==> src/rtl/adder_tree_sched.sv <==
// adder_tree_sched: round-robin scheduler sharing one fixed-latency fp32 adder
// tree among NUM_REQ requesters. Issued vectors carry their requester ID down a
// tag pipeline matched to the tree latency; sums land in a FWFT result FIFO.
// Issue is credit-limited (inflight + fifo_count < FIFO_DEPTH), so a tree
// result always has a FIFO slot waiting for it.
module adder_tree_sched #(
    parameter int NUM_REQ    = 4,
    parameter int NUM_IN     = 8,
    parameter int DW_DATA    = 32,
    parameter int DW_IN      = NUM_IN * DW_DATA,
    parameter int TREE_LAT   = 12,
    parameter int FIFO_DEPTH = 16,
    parameter int ID_W       = $clog2(NUM_REQ)
) (
    input  logic                       clk,
    input  logic                       rst,
    input  logic [NUM_REQ-1:0]         req_valid,
    output logic [NUM_REQ-1:0]         req_ready,
    input  logic [NUM_REQ*DW_IN-1:0]   req_data,
    output logic [DW_IN-1:0]           tree_in,
    input  logic [DW_DATA-1:0]         tree_out,
    output logic                       res_valid,
    input  logic                       res_ready,
    output logic [DW_DATA-1:0]         res_data,
    output logic [ID_W-1:0]            res_id,
    output logic                       busy
);

    localparam int CNT_W = $clog2(FIFO_DEPTH + 1);
    localparam int AW    = (FIFO_DEPTH > 1) ? $clog2(FIFO_DEPTH) : 1;
    localparam logic [CNT_W:0] CREDIT_LIMIT = (CNT_W + 1)'(FIFO_DEPTH);

    // Registered state
    logic [ID_W-1:0]    ptr_q, ptr_d;
    logic [DW_IN-1:0]   tree_in_q, tree_in_d;
    logic [TREE_LAT:0]  tag_vld_q, tag_vld_d;
    logic [ID_W-1:0]    tag_id_q [TREE_LAT+1];
    logic [ID_W-1:0]    tag_id_d [TREE_LAT+1];
    logic [CNT_W-1:0]   inflight_q, inflight_d;
    logic [CNT_W-1:0]   fifo_count_q, fifo_count_d;
    logic [AW-1:0]      wr_ptr_q, wr_ptr_d;
    logic [AW-1:0]      rd_ptr_q, rd_ptr_d;
    logic [DW_DATA-1:0] mem_data_q [FIFO_DEPTH];
    logic [ID_W-1:0]    mem_id_q   [FIFO_DEPTH];

    // Combinational control
    logic               eligible;
    logic               grant_found;
    logic               grant;
    logic [ID_W-1:0]    grant_idx;
    logic [ID_W-1:0]    cand;
    logic               fifo_wr;
    logic               fifo_rd;

    // Round-robin search starting one past the last granted index, gated by credits.
    // NOTE: every signal assigned in always_comb gets a default first so no latch is inferred.
    always_comb begin
        grant_found = 1'b0;
        grant_idx   = ptr_q;
        cand        = ptr_q;
        for (int i = 1; i <= NUM_REQ; i++) begin
            cand = ID_W'((int'(ptr_q) + i) % NUM_REQ);
            if (!grant_found && req_valid[cand]) begin
                grant_found = 1'b1;
                grant_idx   = cand;
            end
        end
        // Registered counts only: a pop this cycle frees its credit next cycle.
        eligible = ({1'b0, inflight_q} + {1'b0, fifo_count_q}) < CREDIT_LIMIT;
        // Held low in reset so no requester sees a handshake that is then discarded.
        grant    = grant_found && eligible && !rst;
        for (int r = 0; r < NUM_REQ; r++) begin
            req_ready[r] = grant && (grant_idx == ID_W'(r));
        end
    end

    // Next-state for operand register, tag pipeline, credits and FIFO pointers.
    always_comb begin
        tree_in_d = '0;
        for (int r = 0; r < NUM_REQ; r++) begin
            if (req_ready[r]) begin
                tree_in_d = req_data[r*DW_IN +: DW_IN];
            end
        end
        ptr_d = grant ? grant_idx : ptr_q;

        tag_vld_d   = {tag_vld_q[TREE_LAT-1:0], grant};
        tag_id_d[0] = grant_idx;
        for (int j = 1; j <= TREE_LAT; j++) begin
            tag_id_d[j] = tag_id_q[j-1];
        end

        // The tag leaving the last stage lines up with the sum on tree_out.
        fifo_wr = tag_vld_q[TREE_LAT];
        fifo_rd = res_valid && res_ready;

        inflight_d   = inflight_q + CNT_W'(grant) - CNT_W'(fifo_wr);
        fifo_count_d = fifo_count_q + CNT_W'(fifo_wr) - CNT_W'(fifo_rd);

        wr_ptr_d = wr_ptr_q;
        if (fifo_wr) begin
            wr_ptr_d = (wr_ptr_q == AW'(FIFO_DEPTH - 1)) ? '0 : wr_ptr_q + AW'(1);
        end
        rd_ptr_d = rd_ptr_q;
        if (fifo_rd) begin
            rd_ptr_d = (rd_ptr_q == AW'(FIFO_DEPTH - 1)) ? '0 : rd_ptr_q + AW'(1);
        end
    end

    // Control state with synchronous reset; reset drops every tag and FIFO entry.
    // NOTE: sequential state uses non-blocking assignments so all flops update from pre-edge values.
    always_ff @(posedge clk) begin
        if (rst) begin
            ptr_q        <= ID_W'(NUM_REQ - 1);
            tree_in_q    <= '0;
            tag_vld_q    <= '0;
            inflight_q   <= '0;
            fifo_count_q <= '0;
            wr_ptr_q     <= '0;
            rd_ptr_q     <= '0;
        end else begin
            ptr_q        <= ptr_d;
            tree_in_q    <= tree_in_d;
            tag_vld_q    <= tag_vld_d;
            inflight_q   <= inflight_d;
            fifo_count_q <= fifo_count_d;
            wr_ptr_q     <= wr_ptr_d;
            rd_ptr_q     <= rd_ptr_d;
            assert (!(fifo_wr && (fifo_count_q == CNT_W'(FIFO_DEPTH))))
                else $error("adder_tree_sched: result written into a full FIFO");
        end
    end

    // Tag IDs and FIFO storage: payload only, qualified by the reset valids and count.
    // NOTE: storage arrays are not reset; their contents are never observed until written.
    always_ff @(posedge clk) begin
        tag_id_q <= tag_id_d;
        if (fifo_wr) begin
            mem_data_q[wr_ptr_q] <= tree_out;
            mem_id_q[wr_ptr_q]   <= tag_id_q[TREE_LAT];
        end
    end

    assign tree_in   = tree_in_q;
    assign res_valid = (fifo_count_q != '0);
    assign res_data  = mem_data_q[rd_ptr_q];
    assign res_id    = mem_id_q[rd_ptr_q];
    assign busy      = (inflight_q != '0) || (fifo_count_q != '0);

endmodule

==> config.mk <==
export PLATFORM = ihp-sg13g2
export DESIGN_NAME = adder_tree_sched
export DESIGN_NICKNAME = d
export VERILOG_FILES = /design/src/rtl/adder_tree_sched.sv
export SDC_FILE = /design/constraint.sdc
export NUM_CORES = 1
export LEC_CHECK = 0
export BUFFER_PORTS_ARGS = -buffer_cell sg13g2_buf_2
export CAP_MARGIN = 10
export CORE_MARGIN = 22
export CORE_UTILIZATION = 40
export DETAILED_ROUTE_END_ITERATION = 16
export GPL_ROUTABILITY_DRIVEN = 0
export GPL_TIMING_DRIVEN = 1
export PLACE_DENSITY = 0.71
export SYNTH_ARGS = -nofsm -noshare
export SYNTH_HDL_FRONTEND = slang
export SYNTH_SLANG_ARGS = --single-unit
==> constraint.sdc <==
create_clock -name clk -period 1.65 [get_ports clk]
set_input_delay 0.33 -clock clk [delete_from_list [all_inputs] [get_ports clk]]
set_output_delay 0.33 -clock clk [all_outputs]
set_load 0.01 [all_outputs]
==> ihp-sg13g2_excerpts/config.mk <==
# Excerpt of ihp-sg13g2/config.mk
# A value set with ?= is a default, which the design's own settings replace.
export DONT_USE_CELLS += \
sg13g2_lgcp_1 \
sg13g2_sighold \
sg13g2_slgcp_1 \
sg13g2_dfrbp_2
export MIN_ROUTING_LAYER    ?= Metal2
export MAX_ROUTING_LAYER    ?= Metal5
==> ihp-sg13g2_excerpts/tech.lef <==
# Excerpt of ihp-sg13g2/lef/sg13g2_tech.lef
LAYER Metal1
  TYPE ROUTING ;
  DIRECTION HORIZONTAL ;
  PITCH 0.42 ;
  WIDTH 0.16 ;
END Metal1
LAYER Metal2
  TYPE ROUTING ;
  DIRECTION VERTICAL ;
  PITCH 0.48 ;
  WIDTH 0.20 ;
END Metal2
LAYER Metal3
  TYPE ROUTING ;
  DIRECTION HORIZONTAL ;
  PITCH 0.42 ;
  WIDTH 0.20 ;
END Metal3
LAYER Metal4
  TYPE ROUTING ;
  DIRECTION VERTICAL ;
  PITCH 0.48 ;
  WIDTH 0.20 ;
END Metal4
LAYER Metal5
  TYPE ROUTING ;
  DIRECTION HORIZONTAL ;
  PITCH 0.42 ;
  WIDTH 0.20 ;
END Metal5
# Excerpt of ihp-sg13g2/lef/sg13g2_stdcell.lef
SITE CoreSite
  CLASS CORE ;
  SIZE 0.48 BY 3.78 ;
END CoreSite
==> ihp-sg13g2_excerpts/setRC.tcl <==
# Excerpt of ihp-sg13g2/setRC.tcl
# Resistance in kohm and capacitance in pF, per um of wire. Final timing uses extracted values instead.
set_layer_rc -layer Metal2 -resistance 2.53519E-03 -capacitance 1.69121E-04
set_layer_rc -layer Metal3 -resistance 1.54329E-03 -capacitance 1.82832E-04
set_layer_rc -layer Metal4 -resistance 6.31424E-04 -capacitance 1.66454E-04
set_layer_rc -layer Metal5 -resistance 6.84051E-04 -capacitance 8.57431E-05
set_wire_rc -signal -resistance 2.07259E-03 -capacitance 1.73072E-04
set_wire_rc -clock -resistance 2.48603E-03 -capacitance 1.44812E-04
==> ihp-sg13g2_excerpts/cells.lib <==
/* Excerpt of the cell library that the flow read, with its values unchanged. Cells: for some kinds
   of gate, the type with the most total area after synthesis (run 1). Some cells of the worst setup
   path after synthesis (run 1) are included. Some of that path's arcs have their delay table, with
   only the index points near the path's slews and loads. Other cells, attributes and tables are
   omitted. */
/* ihp-sg13g2/lib/sg13g2_stdcell_typ_1p20V_25C.lib */
library (sg13g2_stdcell_typ_1p20V_25C) {
  delay_model : table_lookup;
  capacitive_load_unit (1,pf);
  leakage_power_unit : "1pW";
  time_unit : "1ns";
  voltage_unit : "1V";
  input_threshold_pct_fall : 50;
  input_threshold_pct_rise : 50;
  nom_temperature : 25;
  nom_voltage : 1.2;
  output_threshold_pct_fall : 50;
  output_threshold_pct_rise : 50;
  slew_lower_threshold_pct_fall : 20;
  slew_lower_threshold_pct_rise : 20;
  slew_upper_threshold_pct_fall : 80;
  slew_upper_threshold_pct_rise : 80;
  operating_conditions (sg13g2_stdcell_typ_1p20V_25C) {
    process : 1;
    temperature : 25;
    voltage : 1.2;
  }
  lu_table_template (TIMING_DELAY_7x7ds1) {
    variable_1 : input_net_transition;
    variable_2 : total_output_net_capacitance;
  }
  cell (sg13g2_and2_2) {
    area : 10.8864;
    pin (X) {
      direction : "output";
      function : "(A*B)";
      max_capacitance : 0.6;
      timing () {
        related_pin : "A";
        timing_sense : positive_unate;
        timing_type : combinational;
        cell_fall (TIMING_DELAY_7x7ds1) {
          index_1 ("0.0186, 0.0966");
          index_2 ("0.001, 0.0468");
          values ( \
            "0.0697202, 0.133796", \
            "0.107872, 0.173003" \
          );
        }
      }
    }
    pin (A) {
      direction : "input";
      capacitance : 0.00253864;
      rise_capacitance : 0.00254264;
      fall_capacitance : 0.00253463;
    }
    pin (B) {
      direction : "input";
      capacitance : 0.00255322;
      rise_capacitance : 0.00261141;
      fall_capacitance : 0.00249503;
    }
  }
  cell (sg13g2_buf_16) {
    area : 45.36;
    pin (X) {
      direction : "output";
      function : "A";
      max_capacitance : 4.8;
      timing () {
        related_pin : "A";
        timing_sense : positive_unate;
        timing_type : combinational;
        cell_fall (TIMING_DELAY_7x7ds1) {
          index_1 ("0.0186, 0.0966");
          index_2 ("0.001, 0.3744, 0.624");
          values ( \
            "0.0631229, 0.12956, 0.165312", \
            "0.100157, 0.167888, 0.203552" \
          );
        }
      }
    }
    pin (A) {
      direction : "input";
      capacitance : 0.0170499;
      rise_capacitance : 0.0173358;
      fall_capacitance : 0.016764;
    }
  }
  cell (sg13g2_dfrbpq_1) {
    area : 48.9888;
    cell_leakage_power : 510.516;
    pin (Q) {
      direction : "output";
      function : "IQ";
      max_capacitance : 0.3;
    }
    pin (CLK) {
      direction : "input";
      capacitance : 0.00276968;
      rise_capacitance : 0.00296935;
      fall_capacitance : 0.00253673;
    }
    pin (D) {
      direction : "input";
      capacitance : 0.00141962;
      rise_capacitance : 0.00140953;
      fall_capacitance : 0.00142972;
    }
    pin (RESET_B) {
      direction : "input";
      capacitance : 0.00508666;
      rise_capacitance : 0.00509659;
      fall_capacitance : 0.00507838;
    }
    ff (IQ,IQN) {
      clear : "RESET_B'";
      clocked_on : "CLK";
      next_state : "D";
    }
  }
  cell (sg13g2_inv_8) {
    area : 18.144;
    pin (Y) {
      direction : "output";
      function : "!(A)";
      max_capacitance : 2.4;
      timing () {
        related_pin : "A";
        timing_sense : negative_unate;
        timing_type : combinational;
        cell_fall (TIMING_DELAY_7x7ds1) {
          index_1 ("0.0186, 0.0966");
          index_2 ("0.001, 0.1872");
          values ( \
            "0.0159371, 0.0723144", \
            "0.0310848, 0.117886" \
          );
        }
      }
    }
    pin (A) {
      direction : "input";
      capacitance : 0.0224507;
      rise_capacitance : 0.0228521;
      fall_capacitance : 0.0220493;
    }
  }
  cell (sg13g2_mux2_1) {
    area : 18.144;
    cell_leakage_power : 246.339;
    pin (X) {
      direction : "output";
      function : "(!S*A0)+(S*A1)";
      max_capacitance : 0.3;
    }
    pin (A0) {
      direction : "input";
      capacitance : 0.00278055;
      rise_capacitance : 0.00282301;
      fall_capacitance : 0.00273808;
    }
    pin (A1) {
      direction : "input";
      capacitance : 0.00288461;
      rise_capacitance : 0.0029269;
      fall_capacitance : 0.00284232;
    }
    pin (S) {
      direction : "input";
      capacitance : 0.00505031;
      rise_capacitance : 0.00509659;
      fall_capacitance : 0.00500403;
    }
  }
  cell (sg13g2_nand2_1) {
    area : 7.2576;
    cell_leakage_power : 81.2456;
    pin (Y) {
      direction : "output";
      function : "!(A*B)";
      max_capacitance : 0.3;
    }
    pin (A) {
      direction : "input";
      capacitance : 0.00288593;
      rise_capacitance : 0.00292764;
      fall_capacitance : 0.00284422;
    }
    pin (B) {
      direction : "input";
      capacitance : 0.00297812;
      rise_capacitance : 0.00309603;
      fall_capacitance : 0.0028602;
    }
  }
  cell (sg13g2_or4_1) {
    area : 14.5152;
    pin (X) {
      direction : "output";
      function : "(A+B+C+D)";
      max_capacitance : 0.3;
      timing () {
        related_pin : "B";
        timing_sense : positive_unate;
        timing_type : combinational;
        cell_fall (TIMING_DELAY_7x7ds1) {
          index_1 ("0.0186, 0.0966, 0.174");
          index_2 ("0.001, 0.0234");
          values ( \
            "0.181325, 0.268258", \
            "0.207851, 0.294941", \
            "0.227657, 0.315357" \
          );
        }
      }
    }
    pin (A) {
      direction : "input";
      capacitance : 0.00258785;
      rise_capacitance : 0.00260102;
      fall_capacitance : 0.00257468;
    }
    pin (B) {
      direction : "input";
      capacitance : 0.00249715;
      rise_capacitance : 0.00253225;
      fall_capacitance : 0.00246206;
    }
    pin (C) {
      direction : "input";
      capacitance : 0.00246439;
      rise_capacitance : 0.00251537;
      fall_capacitance : 0.00241342;
    }
    pin (D) {
      direction : "input";
      capacitance : 0.00238229;
      rise_capacitance : 0.00248657;
      fall_capacitance : 0.00227801;
    }
  }
}
[Cells and area after synthesis (run 1), for the excerpt's cell types]
Cells by type
  dfrbpq_1: count 863, area of all instances 42277.3 um^2
  mux2_1: count 693, area of all instances 12573.8 um^2
  nand2_1: count 300, area of all instances 2177.3 um^2
  buf_16: count 21, area of all instances 952.6 um^2
  and2_2: count 2, area of all instances 21.8 um^2
  inv_8: count 1, area of all instances 18.1 um^2
  or4_1: count 1, area of all instances 14.5 um^2
  other types (32): count 1227, area of all instances 18022.3 um^2
  all cells: count 3108, area of all instances 76057.7 um^2

[Cell delays on the worst setup path before layout (run 1)]
OpenSTA, ideal clock, no wires.
Launch
  path kind: input-to-output
  arrival at the input port: 0.3300 ns
Arc by arc
  buf_8: pins A->X, transitions fall->fall, slew at the input 0.0000 ns, load 0.0181 pF, cell delay 0.0602 ns, output arrival 0.3902 ns
  or4_1: pins B->X, transitions fall->fall, slew at the input 0.0218 ns, load 0.0028 pF, cell delay 0.1896 ns, output arrival 0.5798 ns
  nand3_1: pins A->Y, transitions fall->rise, slew at the input 0.0416 ns, load 0.0027 pF, cell delay 0.0378 ns, output arrival 0.6176 ns
  a21o_1: pins B1->X, transitions rise->rise, slew at the input 0.0330 ns, load 0.0087 pF, cell delay 0.0821 ns, output arrival 0.6997 ns
  buf_8: pins A->X, transitions rise->rise, slew at the input 0.0508 ns, load 0.0404 pF, cell delay 0.0870 ns, output arrival 0.7867 ns
  inv_8: pins A->Y, transitions rise->fall, slew at the input 0.0348 ns, load 0.0218 pF, cell delay 0.0261 ns, output arrival 0.8128 ns
  and2_2: pins A->X, transitions fall->fall, slew at the input 0.0174 ns, load 0.0168 pF, cell delay 0.0912 ns, output arrival 0.9040 ns
  buf_16: pins A->X, transitions fall->fall, slew at the input 0.0413 ns, load 0.0779 pF, cell delay 0.0877 ns, output arrival 0.9917 ns
  buf_16: pins A->X, transitions fall->fall, slew at the input 0.0311 ns, load 0.0983 pF, cell delay 0.0864 ns, output arrival 1.0781 ns
  buf_16: pins A->X, transitions fall->fall, slew at the input 0.0345 ns, load 0.0361 pF, cell delay 0.0769 ns, output arrival 1.1550 ns
At the end point
  arrival: 1.1550 ns
  required time: 1.3200 ns
  slack: 0.1650 ns

==> results of run 1 <==
[repair_timing]
item | 4_1_cts | 5_1_grt
hold buffers | 0 | 0
setup buffers | 69 | 44
gates resized for setup | 155 | 237
gates cloned | 0 | 0
pin swaps | 12 | 128
setup endpoints to repair | 64 | 177
[cells by family (layout without fill, tap and decap cells)]
kind of cell              Yosys count  count (layout)  synth area share
AOI/OAI and AO/OA                 387             387            0.0578
buffers and inverters             341            2146            0.0614
xor gates and xnor gates           17              17           0.00324
muxes                             863             863             0.250
other                               1             897         0.0000954
DFF                               863             863             0.556
and+or+nand+nor                   636             636            0.0711
[placed cells by master, fill, tap and decap left out, types with 3 or more instances in the layout]
master,n
sg13g2_dfrbpq_2,13
sg13g2_tiehi,863
sg13g2_nand2_1,237
sg13g2_nand2b_1,7
sg13g2_buf_2,1468
sg13g2_buf_4,44
sg13g2_nor2b_1,19
sg13g2_nand2_2,173
sg13g2_dfrbpq_1,850
sg13g2_xor2_1,9
sg13g2_buf_8,138
sg13g2_nor2_1,45
sg13g2_a21oi_2,7
sg13g2_a221oi_1,114
sg13g2_mux4_1,170
sg13g2_mux2_1,692
sg13g2_a22oi_1,147
sg13g2_o21ai_1,7
sg13g2_buf_16,196
sg13g2_buf_1,289
sg13g2_nor3_1,7
sg13g2_and2_1,117
sg13g2_a21oi_1,111
sg13g2_nor2b_2,3
sg13g2_nand3_1,10
sg13g2_antennanp,34
sg13g2_xnor2_1,8
sg13g2_inv_1,9
[cell type report]
class                   count  area [um2]
fillers                  9553       83000
flip-flops and latches    863       42300
multi-input cells        1903       29400
repair buffers           2006       22300
tie cells                 863        6260
clock buffers             129        5850
diodes                     34         185
inverters                  10        96.2
clock inverters             1        5.44
[metrics by stage]
| step | hold slack [ps] | cell area [um2] | worst slack, ps | util | std cells |
|---|---|---|---|---|---|
| after detailed placement | 184 | 96500 | -477 | 0.509 | 5564 |
| after global routing | 64.4 | 106000 | -343 | 0.562 | 5802 |
| final | 140 | 106000 | -187 | 0.562 | 5809 |
| after CTS | 50.8 | 104000 | -272 | 0.551 | 5762 |
| after global placement | 185 | 96400 | -236 | 0.509 | 5560 |
| after floorplan | 184 | 82300 | 165 | - | 3970 |
[report_power, final]
group / internal, mW / total (mW) / switching, mW
logic: 6.35 / 12.2 / 5.84
registers: 30.4 / 31.4 / 1.02
clock network: 11.3 / 17.7 / 6.35
[layer usage]
metal / track usage / vias to the layer above
Metal1: - / 16656
Metal5: 0.00891 / -
Metal3: 0.276 / 1833
Metal4: 0.0362 / 169
Metal2: 0.339 / 17192
[flip-flops by register name (all words and copies together), names as in the netlist, named ones only]
register and count:
wr_ptr_q 4, mem_data_q 512, tag_id_q 2, tree_in 256, mem_id_q 32, ptr_q 2, tag_id_d 24, tag_vld_q 13
fifo_count_q 5, rd_ptr_q 4, inflight_q 5
[synthesized netlist by cell type, types with 51 or more instances]
cell	instances	area (um2)
sg13g2_a21oi_1	118	1070
sg13g2_a221oi_1	114	1650
sg13g2_a22oi_1	147	1590
sg13g2_and2_1	117	1060
sg13g2_buf_1	116	842
sg13g2_buf_2	87	789
sg13g2_buf_4	56	813
sg13g2_buf_8	51	1200
sg13g2_dfrbpq_1	863	42300
sg13g2_mux2_1	693	12600
sg13g2_mux4_1	170	6480
sg13g2_nand2_1	300	2180
sg13g2_nand2_2	110	1200
[worst min-delay path by stage]
stage | from | to | cells after the start
after detailed placement | tag_id_d[14]$_DFF_P_ | tag_id_d[12]$_DFF_P_ | 0
after floorplan | tag_id_d[2]$_DFF_P_ | tag_id_d[0]$_DFF_P_ | 0
after CTS | tree_out[22] | mem_data_q[15][22]$_DFFE_PP_ | 2
after global routing | req_data[485] | tree_in[229]$_SDFF_PP0_ | 3
final | req_data[485] | tree_in[229]$_SDFF_PP0_ | 3
after global placement | tag_id_d[3]$_DFF_P_ | tag_id_d[1]$_DFF_P_ | 0
[worst max-delay path, stage by stage, from the launching register on]
cell and delay [ps]:
sg13g2_dfrbpq_2 250, sg13g2_buf_16 120, sg13g2_buf_1 110, sg13g2_buf_16 100, sg13g2_mux4_1 210, sg13g2_mux4_1 240, sg13g2_buf_2 110
==> impl_metrics.json, run 1 <==
{
  "run_status": "complete, but fails checks",
  "violations": "fanout limit, setup timing",
  "worst_voltage_drop_across_the_vdd_grid_v": 0.0303,
  "nNetsFinal": 6835,
  "numCtsBuffers": 125,
  "route.layer.metal2.wl_um": 130000,
  "gr-total-overflow": 0,
  "dominantRegCellSynth": "sg13g2_dfrbpq_1",
  "worst_skew_pair.late_latency_ps": 370,
  "global_route_wire_length_before_repair_um": 386000,
  "worstMarginPinSlew_ps": 425,
  "post-layout-total-power_mw": 61.3,
  "die_height_um": 480,
  "placementRows": 115,
  "timing.critical_path.required_ps": 1320,
  "critical_path.endpoint": "res_data[14]",
  "crit-reg2reg-launch": "fifo_count_q[0]$_SDFF_PP0_",
  "buffer_ports.inserted": 1358,
  "vias_in_the_first_global_route": 36561,
  "type_of_the_worst_min_delay_path": "in2reg",
  "reg2reg_setup_slack_ps": -120,
  "clock_sink_count": 863,
  "clk_transition_reported_paths_ps": 30,
  "metal3RoutedLength_um": 139000,
  "critPathArrivalTime_ps": 1510,
  "synthCells": 3108,
  "fmax_mhz": 544,
  "synth_sequential_area_ratio": 0.556,
  "synth.cell_area_um2": 76100,
  "setup_total_negative_slack_ps": -6410,
  "total_leakage_power_nw": 6090,
  "routed.top_layer": "Metal5",
  "layout-drive-gt1-share": 0.356,
  "ant_nets": 0,
  "fin_worst_skew_ps": 15.2,
  "worstReg2RegEnd": "tree_in[38]$_SDFF_PP0_",
  "avgRoutedWirePerCell_um": 52.0,
  "end_kind": "output port",
  "drt_iter0_markers": 3119,
  "final.min_clock_period_ps": 1840,
  "critPathLaunchType": "flip-flop",
  "cap_viol_max_count": 0,
  "grt_util_all_layers": 0.163,
  "wl_metal4_um": 28100,
  "fanout_violations": 1,
  "ios": 1359,
  "areaGrowthSynthToFinish_pct": 39.9,
  "rr_worst_depth": 16,
  "synthDistinctLibCells": 39,
  "place_hpwl_um": 258000,
  "htree_num_levels": 4,
  "period_share": 1.11,
  "chipWidth_um": 480,
  "crit_path_max_fanout": 7,
  "vias_per_cell": 6.17,
  "remaining_design_rule_violation_count": 0,
  "via_count": 35850,
  "initial_core_util": 0.401,
  "syn_avg_cell_area_um2": 24.5,
  "timing.final.ws_setup_ps": -187,
  "slew-limit-headroom": 0.831,
  "grt_setup_unrepaired": "true",
  "drt_first_pass_iters": 5,
  "drt-total-wl_um": 302000,
  "antenna_found_initial": 34,
  "die_area_um2": 230000,
  "cts-root-to-sink-buffers": 3,
  "tritoncts": "built",
  "cts_root_buf": "sg13g2_buf_16",
  "taps": 0,
  "synth.ff_latch_count": 863,
  "setup_violating_endpoint_count_in_the_final_report": 83,
  "synth_warnings": 1,
  "placeableCoreArea_um2": 189000,
  "final_hold_viol_count": 0,
  "slew_viol_final": 0,
  "setup.worst_path.class": "reg2out",
  "grt_max_degree": 17,
  "cellPowerDensity_nw_per_um2": 576
}
(Power assumes the default switching activity.)
==> run 2, diff against run 1 <==
SETUP_SLACK_MARGIN = 0.15   (was default)
clock period = 2.4 ns   (was 1.65 ns; I/O delays follow)
==> run 2 against run 1 <==
Compared with the run above:
- the flow finishes with violations (fanout limit)
- worst hold slack better by 52 ps
- final cell count is 2.8% lower
- sequential cell count stayed put
==> impl_metrics.json, run 2 (synthesis results as in run 1) <==
{
  "placeableCoreArea_um2": 189000,
  "critPathArrivalTime_ps": 2310,
  "placed_cell_area_um2": 94400,
  "final_hold_viol_count": 0,
  "worst_skew_pair.late_latency_ps": 380,
  "design_area_um2": 101000,
  "filler_cell_count": 10059,
  "type_of_the_worst_min_delay_path": "reg2reg",
  "fmax_mhz": 480,
  "drt_first_pass_iters": 7,
  "tritoncts": "built",
  "fanout_violations": 1,
  "vias_in_the_first_global_route": 36149,
  "critPathLaunchType": "flip-flop",
  "gr-total-overflow": 0,
  "cts-hold-fix-buffers": 0,
  "global_route_wire_length_before_repair_um": 379000,
  "grt_max_degree": 17,
  "nNetsFinal": 6677,
  "clock_sink_count": 863,
  "slew_viol_final": 0,
  "worstMarginPinSlew_ps": 721,
  "final_standard_cell_count_with_taps_included_and_fillers_excluded": 5649,
  "run_status": "complete, but fails checks",
  "ant_nets": 0,
  "setup.worst_path.class": "reg2reg",
  "grt_util_all_layers": 0.160,
  "htree_num_levels": 4,
  "layout-drive-gt1-share": 0.312,
  "top_register": "mem_data_q",
  "via_count": 34977,
  "ios": 1359,
  "place_hpwl_um": 257000,
  "setup_violating_endpoint_count_in_the_final_report": 0,
  "largest_reg_flops": 512,
  "chipWidth_um": 480,
  "cap_viol_max_count": 0,
  "drt_iter0_markers": 3278,
  "placementRows": 115,
  "worst_voltage_drop_across_the_vdd_grid_v": 0.0177,
  "most-common-layout-cells": "sg13g2_buf_2, sg13g2_tiehi, sg13g2_dfrbpq_1, sg13g2_mux2_1, sg13g2_buf_1",
  "areaGrowthSynthToFinish_pct": 33.0,
  "vias_per_cell": 6.19,
  "final.min_clock_period_ps": 2080,
  "remaining_design_rule_violation_count": 0,
  "initial_core_util": 0.401,
  "taps": 0,
  "crit_path_max_fanout": 8,
  "avgRoutedWirePerCell_um": 52.3,
  "cts_root_buf": "sg13g2_buf_16",
  "die_height_um": 480,
  "cellPowerDensity_nw_per_um2": 404,
  "period_share": 0.867,
  "cts-root-to-sink-buffers": 3,
  "antenna_found_initial": 31,
  "numCtsBuffers": 125,
  "timing.critical_path.required_ps": 2630,
  "placedCellCount": 5458,
  "violations": "fanout limit",
  "total_leakage_power_nw": 6230,
  "drt-total-wl_um": 295000,
  "die_area_um2": 230000,
  "clk_transition_reported_paths_ps": 30,
  "buffer_ports.inserted": 1358,
  "fin_worst_skew_ps": 52.4,
  "utilization": 0.534,
  "end_kind": "flip-flop",
  "slew-limit-headroom": 0.712,
  "grt_setup_unrepaired": "true",
  "layout_commonest_cell": "sg13g2_buf_2"
}
run 2: cell types whose count changed in the layout (fill, tap and decap cells not counted), moves of 25 or more:
cell	delta
sg13g2_buf_1	+67
sg13g2_buf_16	-54
sg13g2_buf_2	-56
sg13g2_nand2_1	+63
sg13g2_nand2_2	-63
sg13g2_buf_8	-90
sg13g2_buf_4	-25
run 2: area by class of cell:
class | count | area, um2 | area share
flip-flops and latches | 863 | 42300 | 0.418
multi-input cells | 1903 | 29100 | 0.288
repair buffers | 1848 | 17400 | 0.172
tie cells | 863 | 6260 | 0.0619
clock buffers | 129 | 5850 | 0.0578
diodes | 32 | 174 | 0.00172
inverters | 10 | 72.6 | 0.000717
clock inverters | 1 | 5.44 | 0.0000538
run 2: final timing paths:
path                         start                    end  slack (ps)  cells after the start
max          ptr_q[0]$_SDFFE_PP1P_  tree_in[5]$_SDFF_PP0_         320                     10
min            tag_id_d[0]$_DFF_P_    tag_id_q[0]$_DFF_P_         190                      0
max reg2reg  ptr_q[0]$_SDFFE_PP1P_  tree_in[5]$_SDFF_PP0_         320                     10
min reg2reg    tag_id_d[0]$_DFF_P_    tag_id_q[0]$_DFF_P_         190                      0
run 2: routing by layer:
layer,routed length (um),up-vias,share of wire,GRT usage
Metal1,-,16326,-,-
Metal2,126000,16726,0.43,0.331
Metal3,136000,1769,0.46,0.269
Metal4,27000,156,0.092,0.0334
Metal5,6040,-,0.020,0.0117
run 2: metrics by stage:
stage	TNS (ps)	power, mW	hold slack, ps	worst slack [ps]
global route	0	41.7	60.7	69.6
finish	0	40.8	191	318
detailed placement	-6.94	28.6	184	-6.94
global placement	0	28.6	184	44.1
floorplan	0	25.3	184	615
CTS	0	40.6	182	152
run 2: timing repair:
item / 4_1_cts / 5_1_grt
pin swaps: 0 / 2
setup endpoints to repair: 30 / 69
gates resized for setup: 3 / 48
hold endpoints to repair: 0 / 0
setup buffers: 0 / 29
run 2: critical path, stage by stage, from the launching register on:
cell,delay [ps]
sg13g2_dfrbpq_2,240
sg13g2_nor2b_2,150
sg13g2_a21oi_1,80
sg13g2_o21ai_1,150
sg13g2_buf_1,240
sg13g2_buf_1,220
sg13g2_buf_1,200
sg13g2_buf_1,200
sg13g2_buf_1,210
sg13g2_a221oi_1,120
sg13g2_a21oi_1,120
run 2: power breakdown:
part / internal, mW / switching (mW)
combinational: 3.39 / 3.66
clock: 7.80 / 4.29
sequential: 20.9 / 0.791
total: 32.1 / 8.74
==> run 3, diff against run 2 <==
--- a/config.mk
+++ b/config.mk
@@ -9,2 +9,3 @@
 export CAP_MARGIN = 10
+export CORE_ASPECT_RATIO = 0.6
 export CORE_MARGIN = 22
==> constraint.sdc (replaced) <==
create_clock -name clk -period 2.4 [get_ports clk]
set_input_delay 0.36 -clock clk [delete_from_list [all_inputs] [get_ports clk]]
set_output_delay 0.36 -clock clk [all_outputs]
set_load 0.01 [all_outputs]
==> run 3 against run 2 <==
Compared with the run above:
- the run still ends with fanout limit unresolved
- die area up 0.55%
- non-clock buffer count down 27
- register-to-register slack worse by 30 ps
- critical path depth unchanged
- design area down 1.1%
- total power down 0.61%
==> impl_metrics.json, run 3 (synthesis results as in run 1) <==
{
  "run_status": "complete, but fails checks",
  "violations": "fanout limit",
  "crit_path_max_fanout": 8,
  "path_cells": "buf_1, nor2b_2, o21ai_1, nor2b_2, inv_4, nor2_2, buf_1, buf_1, nand2_1, nand2_1",
  "cts_root_buf": "sg13g2_buf_16",
  "final.min_clock_period_ps": 2110,
  "remaining_design_rule_violation_count": 0,
  "fanout_violations": 1,
  "timing.critical_path.required_ps": 2650,
  "crit-reg2reg-launch": "ptr_q[0]$_SDFFE_PP1P_",
  "total_leakage_power_nw": 6260,
  "via_count": 35910,
  "placed_cell_area_um2": 94000,
  "grt_setup_unrepaired": "false",
  "drt_iter0_markers": 3670,
  "filler_cell_count": 10089,
  "slew_viol_final": 0,
  "chipWidth_um": 607,
  "placedCellCount": 5456,
  "largest_reg_flops": 512,
  "global_route_wire_length_before_repair_um": 399000,
  "utilization": 0.529,
  "setup_violating_endpoint_count_in_the_final_report": 0,
  "worst_skew_pair.late_latency_ps": 370,
  "cp_slowest_cell": "sg13g2_nor2b_2",
  "nNetsFinal": 6650,
  "critPathLaunchType": "flip-flop",
  "rr_worst_depth": 10,
  "setup_total_negative_slack_ps": 0,
  "vias_per_cell": 6.40,
  "critical-path-top-cell-by-count": "sg13g2_buf_1",
  "critPathArrivalTime_ps": 2370,
  "worst_voltage_drop_across_the_vdd_grid_v": 0.0137,
  "cts-hold-fix-buffers": 0,
  "critical_path.endpoint": "tree_in[13]$_SDFF_PP0_",
  "clk_transition_reported_paths_ps": 30,
  "initial_core_util": 0.402,
  "critical_path.startpoint": "ptr_q[0]$_SDFFE_PP1P_",
  "critical-path-max-stage-delay_ps": 380,
  "fin_worst_skew_ps": 19.3,
  "ant_nets": 0,
  "buffer_ports.inserted": 1358,
  "tritoncts": "built",
  "cap_viol_max_count": 0,
  "layout_commonest_cell": "sg13g2_buf_2",
  "drt-total-wl_um": 315000,
  "cellPowerDensity_nw_per_um2": 406,
  "placementRows": 89,
  "worstSetupPathDepth": 10,
  "taps": 0,
  "numCtsBuffers": 125,
  "die_height_um": 382,
  "areaGrowthSynthToFinish_pct": 31.5,
  "top_register": "mem_data_q",
  "place_hpwl_um": 277000,
  "antenna_found_initial": 60,
  "crit_family": "simple AND/OR/NAND/NOR gates",
  "avgRoutedWirePerCell_um": 56.2,
  "design_area_um2": 100000,
  "crit_buf_inv": 4,
  "die_area_um2": 232000,
  "slew-limit-headroom": 0.798,
  "setup.worst_path.class": "reg2reg",
  "fmax_mhz": 473,
  "end_kind": "flip-flop",
  "reg2reg_setup_slack_ps": 290,
  "finalHoldWorstSlack_ps": 163,
  "gr-total-overflow": 0,
  "htree_num_levels": 4,
  "grt_util_all_layers": 0.168,
  "most-common-layout-cells": "sg13g2_buf_2, sg13g2_tiehi, sg13g2_dfrbpq_1, sg13g2_mux2_1, sg13g2_buf_1",
  "type_of_the_worst_min_delay_path": "in2reg",
  "final_standard_cell_count_with_taps_included_and_fillers_excluded": 5611,
  "clock_sink_count": 863,
  "layout-drive-gt1-share": 0.305,
  "worstMarginPinSlew_ps": 508,
  "ios": 1359,
  "final_hold_viol_count": 0,
  "drt_first_pass_iters": 5,
  "worstReg2RegEnd": "tree_in[13]$_SDFF_PP0_",
  "grt_max_degree": 17,
  "vias_in_the_first_global_route": 35651,
  "placeableCoreArea_um2": 189000,
  "cts-root-to-sink-buffers": 3,
  "period_share": 0.881
}
run 3: changes by cell type in the layout (fill, tap and decap cells not counted), sizes merged:
| cell | change |
|---|---|
| buf | -27 |
| antennanp | -11 |
run 3: metrics by stage:
step | power [mW] | setup slack, ps
after global placement | 28.3 | 213
after global routing | 41.4 | 138
after detailed placement | 28.4 | 193
after CTS | 40.5 | 169
final | 40.6 | 287
after floorplan | 25.3 | 855
run 3: layer usage:
layer / share of wire / wire length [um] / GRT usage / up-vias
Metal5: 0.040 / 12700 / 0.0227 / -
Metal4: 0.080 / 25100 / 0.0259 / 287
Metal3: 0.43 / 135000 / 0.263 / 2148
Metal2: 0.45 / 143000 / 0.371 / 17236
Metal1: - / - / - / 16239
run 3: how the worst min path moves through the flow:
| stage | end | from | depth (start not counted) |
|---|---|---|---|
| floorplan | tag_id_d[0]$_DFF_P_ | tag_id_d[2]$_DFF_P_ | 0 |
| global placement | tag_id_d[15]$_DFF_P_ | tag_id_d[17]$_DFF_P_ | 0 |
| detailed placement | tag_id_d[5]$_DFF_P_ | tag_id_d[7]$_DFF_P_ | 0 |
| CTS | mem_data_q[11][13]$_DFFE_PP_ | tree_out[13] | 2 |
| global route | tree_in[227]$_SDFF_PP0_ | req_data[483] | 3 |
| finish | tree_in[9]$_SDFF_PP0_ | req_data[265] | 3 |
run 3: final cells by class:
cell class                 instances  area [um2]  share of cell area
antenna                           21         114             0.00114
clock buffer                     129        5850              0.0585
clock inverter                     1        5.44           0.0000544
inverter                          10        72.6            0.000726
multi-input combinational       1903       29100               0.291
sequential                       863       42300               0.423
tie                              863        6260              0.0626
timing repair buffer            1821       16300               0.163
run 3: what timing repair did:
| action | CTS | global route |
|---|---|---|
| setup buffers | 2 | 2 |
| gates cloned | 0 | 0 |
| resized for setup | 3 | 1 |
| endpoints found under the setup margin | 11 | 13 |
| pin swaps | 2 | 1 |
run 3: power by group:
part           switching, mW  internal (mW)
Combinational           3.53           3.11
Sequential             0.818           20.9
Clock                   4.42           7.80
run 3: worst min-delay path, cell delays in order:
cell            delay [ps]
sg13g2_buf_2            60
sg13g2_nand2_1          30
sg13g2_a21oi_1          50
